===== src/rtl/hasti_io_bridge_if.sv =====
// HASTI (AHB-Lite) slave-side signal bundle for the I/O bridge.
// Modport f is the slave view: requests come in, the response goes out.
interface if_hasti_slave_io;
  logic        hsel;
  logic [31:0] haddr;
  logic        hwrite;
  logic [2:0]  hsize;
  logic [1:0]  htrans;
  logic [31:0] hwdata;
  logic        hready;
  logic [31:0] hrdata;
  logic        hreadyout;
  logic        hresp;

  modport f (
    input  hsel, haddr, hwrite, hsize, htrans, hwdata, hready,
    output hrdata, hreadyout, hresp
  );
endinterface


===== src/rtl/hasti_io_bridge.sv =====
// HASTI slave that turns each transfer into one SETUP/ACCESS peripheral access,
// stalling until pready and answering ERROR on slave error, timeout or misalignment.
module hasti_io_bridge #(
  parameter int PADDR_W = 16,
  parameter int TIMEOUT = 255
) (
  input  logic               hclk,
  input  logic               hresetn,
  if_hasti_slave_io.f        s,
  output logic               psel,
  output logic               penable,
  output logic               pwrite,
  output logic [PADDR_W-1:0] paddr,
  output logic [31:0]        pwdata,
  output logic [3:0]         pstrb,
  input  logic [31:0]        prdata,
  input  logic               pready,
  input  logic               pslverr
);

  localparam int CNT_W = (TIMEOUT > 0) ? $clog2(TIMEOUT + 1) : 1;
  localparam logic [CNT_W-1:0] CNT_LAST = (TIMEOUT > 0) ? CNT_W'(TIMEOUT - 1) : '0;

  typedef enum logic [2:0] {
    ST_IDLE,
    ST_SETUP,
    ST_ACCESS,
    ST_ERR1,
    ST_ERR2
  } state_t;

  state_t             r_state;
  state_t             w_state_next;
  logic [CNT_W-1:0]   r_cnt;
  logic [CNT_W-1:0]   w_cnt_next;
  logic               r_pwrite;
  logic [PADDR_W-1:0] r_paddr;
  logic [31:0]        r_pwdata;
  logic [3:0]         r_pstrb;
  logic [31:0]        r_hrdata;

  logic               w_req;
  logic               w_aligned;
  logic [3:0]         w_strb;
  logic               w_accept;
  logic               w_rd_load;
  logic               w_timeout;
  logic               w_unused_haddr;

  assign w_unused_haddr = ^s.haddr[31:PADDR_W];

  assign w_req     = s.hsel & s.hready & s.htrans[1];
  assign w_timeout = (TIMEOUT > 0) && !pready && (r_cnt == CNT_LAST);

  always_comb begin
    w_aligned = 1'b0;
    case (s.hsize)
      3'd0:    w_aligned = 1'b1;
      3'd1:    w_aligned = !s.haddr[0];
      3'd2:    w_aligned = (s.haddr[1:0] == 2'b00);
      default: w_aligned = 1'b0;
    endcase
  end

  always_comb begin
    w_strb = 4'b1111;
    case (s.hsize[1:0])
      2'd0:    w_strb = 4'b0001 << s.haddr[1:0];
      2'd1:    w_strb = 4'b0011 << s.haddr[1:0];
      default: w_strb = 4'b1111;
    endcase
  end

  always_ff @(posedge hclk or negedge hresetn) begin
    if (!hresetn) begin
      r_state <= ST_IDLE;
      r_cnt   <= '0;
    end else begin
      r_state <= w_state_next;
      r_cnt   <= w_cnt_next;
    end
  end

  // ERR2 accepts a new request exactly like IDLE so back-to-back transfers survive an error.
  always_comb begin
    w_state_next = r_state;
    w_cnt_next   = r_cnt;
    w_accept     = 1'b0;
    w_rd_load    = 1'b0;
    case (r_state)
      ST_IDLE, ST_ERR2: begin
        w_state_next = ST_IDLE;
        if (w_req) begin
          if (w_aligned) begin
            w_state_next = ST_SETUP;
            w_accept     = 1'b1;
          end else begin
            w_state_next = ST_ERR1;
          end
        end
      end
      ST_SETUP: begin
        w_state_next = ST_ACCESS;
        w_cnt_next   = '0;
      end
      ST_ACCESS: begin
        if (pready) begin
          w_state_next = pslverr ? ST_ERR1 : ST_IDLE;
          w_rd_load    = !pslverr && !r_pwrite;
        end else if (w_timeout) begin
          w_state_next = ST_ERR1;
        end else if (r_cnt != CNT_LAST) begin
          w_cnt_next = r_cnt + 1'b1;
        end
      end
      ST_ERR1: begin
        w_state_next = ST_ERR2;
      end
      default: begin
        w_state_next = ST_IDLE;
      end
    endcase
  end

  always_ff @(posedge hclk or negedge hresetn) begin
    if (!hresetn) begin
      r_pwrite <= 1'b0;
      r_paddr  <= '0;
      r_pwdata <= '0;
      r_pstrb  <= '0;
      r_hrdata <= '0;
    end else begin
      if (w_accept) begin
        r_paddr  <= s.haddr[PADDR_W-1:0];
        r_pwrite <= s.hwrite;
        r_pstrb  <= s.hwrite ? w_strb : 4'b0000;
      end
      if (r_state == ST_SETUP) begin
        r_pwdata <= s.hwdata;
      end
      if (w_rd_load) begin
        r_hrdata <= prdata;
      end
    end
  end

  // Bus handshakes are decoded straight from state so reset drops them immediately.
  assign psel        = (r_state == ST_SETUP) || (r_state == ST_ACCESS);
  assign penable     = (r_state == ST_ACCESS);
  assign pwrite      = r_pwrite;
  assign paddr       = r_paddr;
  assign pwdata      = r_pwdata;
  assign pstrb       = r_pstrb;
  assign s.hrdata    = r_hrdata;
  assign s.hreadyout = (r_state == ST_IDLE) || (r_state == ST_ERR2);
  assign s.hresp     = (r_state == ST_ERR1) || (r_state == ST_ERR2);

endmodule


===== src/flat_wrapper.sv =====
// flat-port wrapper written by rule: the top's interface ports become plain ports
module hasti_io_bridge_flat 
#(
  parameter int PADDR_W = 16,
  parameter int TIMEOUT = 255
)
  (hclk, hresetn, psel, penable, pwrite, paddr, pwdata, pstrb, prdata, pready, pslverr, s_hsel, s_haddr, s_hwrite, s_hsize, s_htrans, s_hwdata, s_hready, s_hrdata, s_hreadyout, s_hresp);
  if_hasti_slave_io s_i ();
  input  logic hclk;
  input  logic hresetn;
  output logic psel;
  output logic penable;
  output logic pwrite;
  output logic [PADDR_W-1:0] paddr;
  output logic [31:0] pwdata;
  output logic [3:0] pstrb;
  input  logic [31:0] prdata;
  input  logic pready;
  input  logic pslverr;
  input wire logic [$bits(s_i.hsel)-1:0] s_hsel;
  input wire logic [$bits(s_i.haddr)-1:0] s_haddr;
  input wire logic [$bits(s_i.hwrite)-1:0] s_hwrite;
  input wire logic [$bits(s_i.hsize)-1:0] s_hsize;
  input wire logic [$bits(s_i.htrans)-1:0] s_htrans;
  input wire logic [$bits(s_i.hwdata)-1:0] s_hwdata;
  input wire logic [$bits(s_i.hready)-1:0] s_hready;
  output wire logic [$bits(s_i.hrdata)-1:0] s_hrdata;
  output wire logic [$bits(s_i.hreadyout)-1:0] s_hreadyout;
  output wire logic [$bits(s_i.hresp)-1:0] s_hresp;
  assign s_i.hsel = s_hsel;
  assign s_i.haddr = s_haddr;
  assign s_i.hwrite = s_hwrite;
  assign s_i.hsize = s_hsize;
  assign s_i.htrans = s_htrans;
  assign s_i.hwdata = s_hwdata;
  assign s_i.hready = s_hready;
  assign s_hrdata = s_i.hrdata;
  assign s_hreadyout = s_i.hreadyout;
  assign s_hresp = s_i.hresp;
  hasti_io_bridge #(.PADDR_W(PADDR_W), .TIMEOUT(TIMEOUT)) u_core (.hclk(hclk), .hresetn(hresetn), .s(s_i), .psel(psel), .penable(penable), .pwrite(pwrite), .paddr(paddr), .pwdata(pwdata), .pstrb(pstrb), .prdata(prdata), .pready(pready), .pslverr(pslverr));
endmodule

===== config.mk =====
export PLATFORM = ihp-sg13g2
export DESIGN_NAME = hasti_io_bridge_flat
export DESIGN_NICKNAME = d
export VERILOG_FILES = /design/src/rtl/hasti_io_bridge_if.sv /design/src/rtl/hasti_io_bridge.sv /design/src/flat_wrapper.sv
export SDC_FILE = /design/constraint.sdc
export NUM_CORES = 1
export LEC_CHECK = 0
export BUFFER_PORTS_ARGS = -buffer_cell sg13g2_buf_1
export CAP_MARGIN = 20
export CELL_PAD_IN_SITES_DETAIL_PLACEMENT = 0
export CELL_PAD_IN_SITES_GLOBAL_PLACEMENT = 1
export CORE_MARGIN = 17
export CORE_UTILIZATION = 39
export DETAILED_ROUTE_END_ITERATION = 8
export PLACE_DENSITY_LB_ADDON = 0.1
export SLEW_MARGIN = 20
export SYNTH_ARGS = -nofsm -noshare
export SYNTH_HDL_FRONTEND = slang
export SYNTH_SLANG_ARGS = --single-unit

===== constraint.sdc =====
create_clock -name hclk -period 1.4 [get_ports hclk]
set_clock_uncertainty 0.1 [all_clocks]
set_input_delay 0.35 -clock hclk [delete_from_list [all_inputs] [get_ports hclk]]
set_output_delay 0.35 -clock hclk [all_outputs]
set_load 0.05 [all_outputs]

After elaboration in Yosys (flattened, before gate mapping)
Index checks and enable logic that the tools add are counted.
- register bits after elaboration: 96
- output and inout bits: 89
- input bits: 108
- equality and inequality tests: 13
- bitwise logic cells: 2
- shifts and indexed selects: 2
- multiplexer cells: 18
- reductions and logical operators: 16
- $add $sub $neg: 1
- operator list (kind ; count):
    $mux W8 ; 3
    $pmux W8 S2 ; 1
    $pmux W3 S4 ; 1
    $eq A3 B2 Y1 const B ; 3
    $mux W3 ; 3
    $add A8 B1 Y8 const B ; 1
    $eq A8 B8 Y1 const B ; 1
    $ne A8 B8 Y1 const B ; 1
    $pmux W4 S2 ; 1
    $eq A3 B1 Y1 const B ; 2
    $logic_not A3 Y1 ; 2
    $mux W1 ; 5
    $logic_not A1 Y1 ; 4
    $logic_not A2 Y1 ; 2
    $mux W2 ; 2
    $mux W4 ; 1
    $ne A2 B2 Y1 const B ; 2
    $reduce_and A4 Y1 ; 1
    $shl A1 B2 Y4 const A ; 1
    $shl A2 B2 Y4 const A ; 1
    $eq A3 B3 Y1 const B ; 1
    $logic_or A1 B1 Y1 ; 3
    $ne A3 B1 Y1 const B ; 1
    $pmux W1 S3 ; 1
    6 further kinds ; 8

Logic depth before layout (Yosys ltp)
- word-level depth: 5
- depth in mapped cells: 6

Worst setup path before layout
No wires, ideal clock.
- kind: flip-flop to output port
- from: register u_core.r_state[0]
- to: output psel
- arrival time: 921 ps
- setup slack: 29 ps
- cell stages (with the launch flop): 6
- buffers on the path: 2
- required time: 950 ps
- cell sequence: dfrbpq_1 > nor2b_1 > nand2b_1 > buf_1 > buf_2 > nand2b_1
- longest elaborated chain between the ends: 2
- elaborated cells on any way between the ends: 3
- classes of those cells: eq/ne (2); reduce/logical (1)
- RTL lines (element ; RTL line ; source):
    start, declared ; hasti_io_bridge.sv:32 ; state_t r_state;
    start signal, assigned ; hasti_io_bridge.sv:79 ; r_state <= w_state_next;
    $eq A3 B1 Y1 / $eq A3 B2 Y1 (equally long branches) ; hasti_io_bridge.sv:148 ; assign psel = (r_state == ST_SETUP) || (r_state == ST_ACCESS);
    $logic_or A1 B1 Y1 (*) ; hasti_io_bridge.sv:148 ;
    end, declared ; flat_wrapper.sv:11 ; output logic psel;
Mark *: on every way between the ends. The rest lies on a longest branch, timed or not.

Worst setup path after layout
- from: register u_core.r_state[1]
- to: output s_hresp
- longest elaborated chain between the ends: 2
- elaborated cells on any way between the ends: 3
- classes of those cells: eq/ne (2); reduce/logical (1)
- RTL lines (element ; RTL line ; source):
    $eq A3 B2 Y1 / $eq A3 B3 Y1 (equally long branches) ; hasti_io_bridge.sv:156 ; assign s.hresp = (r_state == ST_ERR1) || (r_state == ST_ERR2);
    $logic_or A1 B1 Y1 (*) ; hasti_io_bridge.sv:156 ;
    end, declared ; flat_wrapper.sv:29 ; output wire logic [$bits(s_i.hresp)-1:0] s_hresp;
Marked as above.

==> run_results.csv <==
group,metric,value,unit
status,outcome,"complete, but fails checks",
status,violations,"max-fanout violations, negative setup slack",
logic_synthesis,syn_avg_cell_area,26.49,um2
worst_setup_path,critical_path.max_stage_delay,0.18,ns
logic_synthesis,ys_seq_area_frac,0.6600,
worst_setup_path,start_kind,"flip-flop",
worst_setup_path,cp_max_fo,2,
global_routing,grt_pass1_vias,3050,
layout,synthToLayoutAreaGrowth,30.71,%
logic_synthesis,ys_ff_latch,96,
clocking,cts_buffer_depth,2,
worst_setup_path,critPathLaunch,"u_core.r_state[1]$_DFFE_PN0P_",
timing,fmax,690.0,MHz
power_and_ir_drop,seqPwrFrac,0.496,
power_and_ir_drop,clkPwrFrac,0.129,
logic_synthesis,muxShareOfSynthArea,0.2215,
global_routing,grt_max_degree,17,
global_routing,grt.total_usage,0.06847,
floorplanning,io_pins,197,
routing,drc,0,
timing,tightest_slew,0.2507,ns
clocking,clk_pin_slew,0.04,ns
clocking,cts_hold_buf,0,
layout,layout-drive-gt1-share,0.09881,
power_and_ir_drop,power_density,1262,mW/mm2
logic_synthesis,synthCells,269,
timing,drv_fanout,1,
floorplanning,initial_utilization,0.3993,
logic_synthesis,synth_top_area_share,0.6600,
logic_synthesis,synthSimpleGateAreaFrac,0.06137,
logic_synthesis,synth_compound_area_frac,0.02037,
worst_setup_path,cp_common_cell,"buf_8",
worst_setup_path,end_kind,"output pin",
logic_synthesis,netlist_area,0.007125,mm2
worst_setup_path,cp_num_buf_inv,2,
worst_setup_path,worstSetupEndpoint,"s_hresp",
worst_setup_path,r2r_cells,8,
placed_design,place_hpwl,11880,um
timing,fin_crit,1.449,ns
worst_setup_path,rrSetupSlack,0.12,ns
routing,dr_wl_metal4,28,um
floorplanning,fp.dieW,169.2,um
layout,fin_nets,616,
routing,wl_metal2,7929,um
clocking,cts.sinks,96,
logic_synthesis,synth_nets,377,
routing,wl_per_cell,28.48,um
floorplanning,die_h,169.2,um
timing,rsz0062_at_grt,"true",
worst_setup_path,crit_chain,"nor2b_2, buf_8, and2_1, nand2b_1, buf_8",
logic_synthesis,ys_top_cells_by_area,"dfrbpq_1 (66%), mux2_1 (22%), buf_8 (1.7%), nand3_1 (1.3%), o21ai_1 (1.3%)",
logic_synthesis,synth_comb_area_leader,"multiplexers",
global_routing,grt.overflow.total,0,
worst_setup_path,r2r-start,"u_core.r_state[1]$_DFFE_PN0P_",
clocking,cts_max_level,4,
power_and_ir_drop,p_leak,592.6,nW
routing,routed_wl,14410,um
global_routing,grt_pass1_wl,21470,um
run,cap_violations,0,
clocking,clock_latency,0.33,ns
power_and_ir_drop,switchingPower,3.956,mW
floorplanning,taps,0,
logic_synthesis,synth_cell_types,24,
logic_synthesis,synth_ff_type,"dfrbpq_1",
routing,vias_per_cell,5.340,
worst_setup_path,crit_type,"flip-flop to output pin",
timing,tns,-0.08996,ns
power_and_ir_drop,p_sw_frac,0.3367,
floorplanning,core.rowCount,35,
timing,post-route-period-util,1.035,
placed_design,portBuffers,179,
routing,drt_iter0_markers,84,
worst_setup_path,cpMaxStageDelayCell,"dfrbpq_1",
floorplanning,coreArea,0.01784,mm2
worst_setup_path,crit_family,"simple AND/OR/NAND/NOR gates",
timing,relSlewSlack,0.9000,
power_and_ir_drop,intPower,7.793,mW
power_and_ir_drop,power_frac_comb,0.375,
timing,hold_viol_final,0,
worst_setup_path,r2r-end,"u_core.r_cnt[4]$_DFFE_PN0P_",
timing,hold_ws,0.1013,ns
clocking,cts_buffers,17,
global_routing,grt_antenna_before_repair,0,
logic_synthesis,synth_top_cell_by_area,"dfrbpq_1",
power_and_ir_drop,peakVddDrop,18770,uV
timing,slew_violations,0,
routing,num_vias,2702,
floorplanning,die-area,0.02862,mm2
placed_design,gp_congestion,0.5335,
logic_synthesis,yosys.cell_count.top_type,"dfrbpq_1",
routing,metal3WireLength,6454,um
worst_hold_path,worstHoldPathType,"input pin to flip-flop",
clocking,cts_tree,"built",
logic_synthesis,ys_top_cells_by_count,"dfrbpq_1 (96), mux2_1 (87), nand3_1 (10), nor2_1 (10), o21ai_1 (10)",
worst_setup_path,cp.arrival,1.00,ns
timing,finalSetupViolations,2,
clocking,cts_root_buf,"buf_4",
layout,num-fill-cells,990,
worst_setup_path,cp.depth,5,
worst_setup_path,cp.required,0.95,ns
routing,antenna_left,0,
logic_synthesis,yosys_warnings,1,
timing,worst_slack,-0.04935,ns
layout,n_antenna_cell,0,
routing,drtPass1Iterations,4,
logic_synthesis,synthXorXnorAreaFrac,0.006112,
## per-layer routing
| layer | vias up | share of wire | global-route usage |
|---|---|---|---|
| Metal5 | - | 0 | 0 |
| Metal4 | 0 | 0.0019 | 0 |
| Metal3 | 6 | 0.45 | 0.1120 |
| Metal2 | 1201 | 0.55 | 0.1680 |
| Metal1 | 1495 | - | - |
## flip-flops by register name (all words and copies together) (netlist names)
name	flops
u_core.r_state	3
u_core.pstrb	4
u_core.paddr	16
u_core.pwrite	1
u_core.r_cnt	8
u_core.s.hrdata	32
u_core.pwdata	32
## final cells by class
class / instances / area (um2) / share of cell area
Timing Repair Buffer: 231 / 1960 / 0.2104
Clock buffer: 17 / 391.9 / 0.04208
Inverter: 9 / 48.99 / 0.005260
Multi-Input combinational cell: 153 / 2208 / 0.2371
Sequential cell: 96 / 4705 / 0.5052
## kinds of logic after synthesis
kind of cell              count (synthesis)
AOI/OAI and AO/OA                        16
xor gates and xnor gates                  3
buffers and inverters                    20
DFF                                      96
muxes                                    87
and+or+nand+nor                          47
## worst min-delay path by stage
stage,from,end,slack (ns),cells past startpoint
5_1_grt,s_hwdata[25],u_core.pwdata[25]$_DFFE_PN0P_,0.05,2
3_3_place_gp,u_core.s.hrdata[2]$_DFFE_PN0P_,u_core.s.hrdata[2]$_DFFE_PN0P_,0.21,1
4_1_cts,s_hwdata[30],u_core.pwdata[30]$_DFFE_PN0P_,0.08,2
2_1_floorplan,u_core.r_cnt[5]$_DFFE_PN0P_,u_core.r_cnt[5]$_DFFE_PN0P_,0.18,1
6_report,s_haddr[10],u_core.paddr[10]$_DFFE_PN0P_,0.10,2
3_5_place_dp,u_core.s.hrdata[2]$_DFFE_PN0P_,u_core.s.hrdata[2]$_DFFE_PN0P_,0.21,1
## stage by stage
step | power, mW | cells | worst slack (ns) | util | cell area, um2
floorplan | 9.020 | 269 | 0.02881 | - | 7125
global placement | 10.21 | 485 | 0.007152 | 0.4956 | 8843
detailed placement | 10.26 | 485 | -0.02846 | 0.4956 | 8843
CTS | 11.85 | 504 | -0.07114 | 0.5199 | 9277
global route | 12.26 | 506 | -0.1716 | 0.5219 | 9313
finish | 11.75 | 506 | -0.04935 | 0.5219 | 9313
## layout by cell type, fill, tap and decap left out, types with 2 or more instances in the layout
cell type / synthesis / routed
and2_1: 4 / 2
o21ai_1: 10 / 10
and2_2: 0 / 2
a21oi_1: 6 / 6
mux2_1: 87 / 87
buf_2: 4 / 9
inv_1: 9 / 9
nor2_1: 10 / 10
buf_4: 0 / 4
dfrbpq_1: 96 / 95
buf_1: 2 / 204
nand4_1: 5 / 5
nor2b_1: 3 / 3
nand2b_1: 4 / 4
nand2_1: 3 / 3
nand3_1: 10 / 10
xor2_1: 3 / 3
buf_8: 5 / 31
## timing repair
item | CTS | global route
endpoints found under the setup margin | 3 | 36
cloned | 0 | 0
pin swaps | 1 | 1
setup buffers | 2 | 2
hold endpoints to repair | 0 | 0
resized for setup | 6 | 6
## power groups by stage
stage                     sequential, mW  combinational (mW)  clock [mW]
final                               5.83                4.41        1.51
after global routing                5.94                4.66        1.66
after CTS                           5.85                4.44        1.56
after detailed placement            5.88                4.38           0
after global placement              5.85                4.36           0
after floorplan                     7.74                1.28           0
Note: power is estimated with default switching activity, not from simulation.
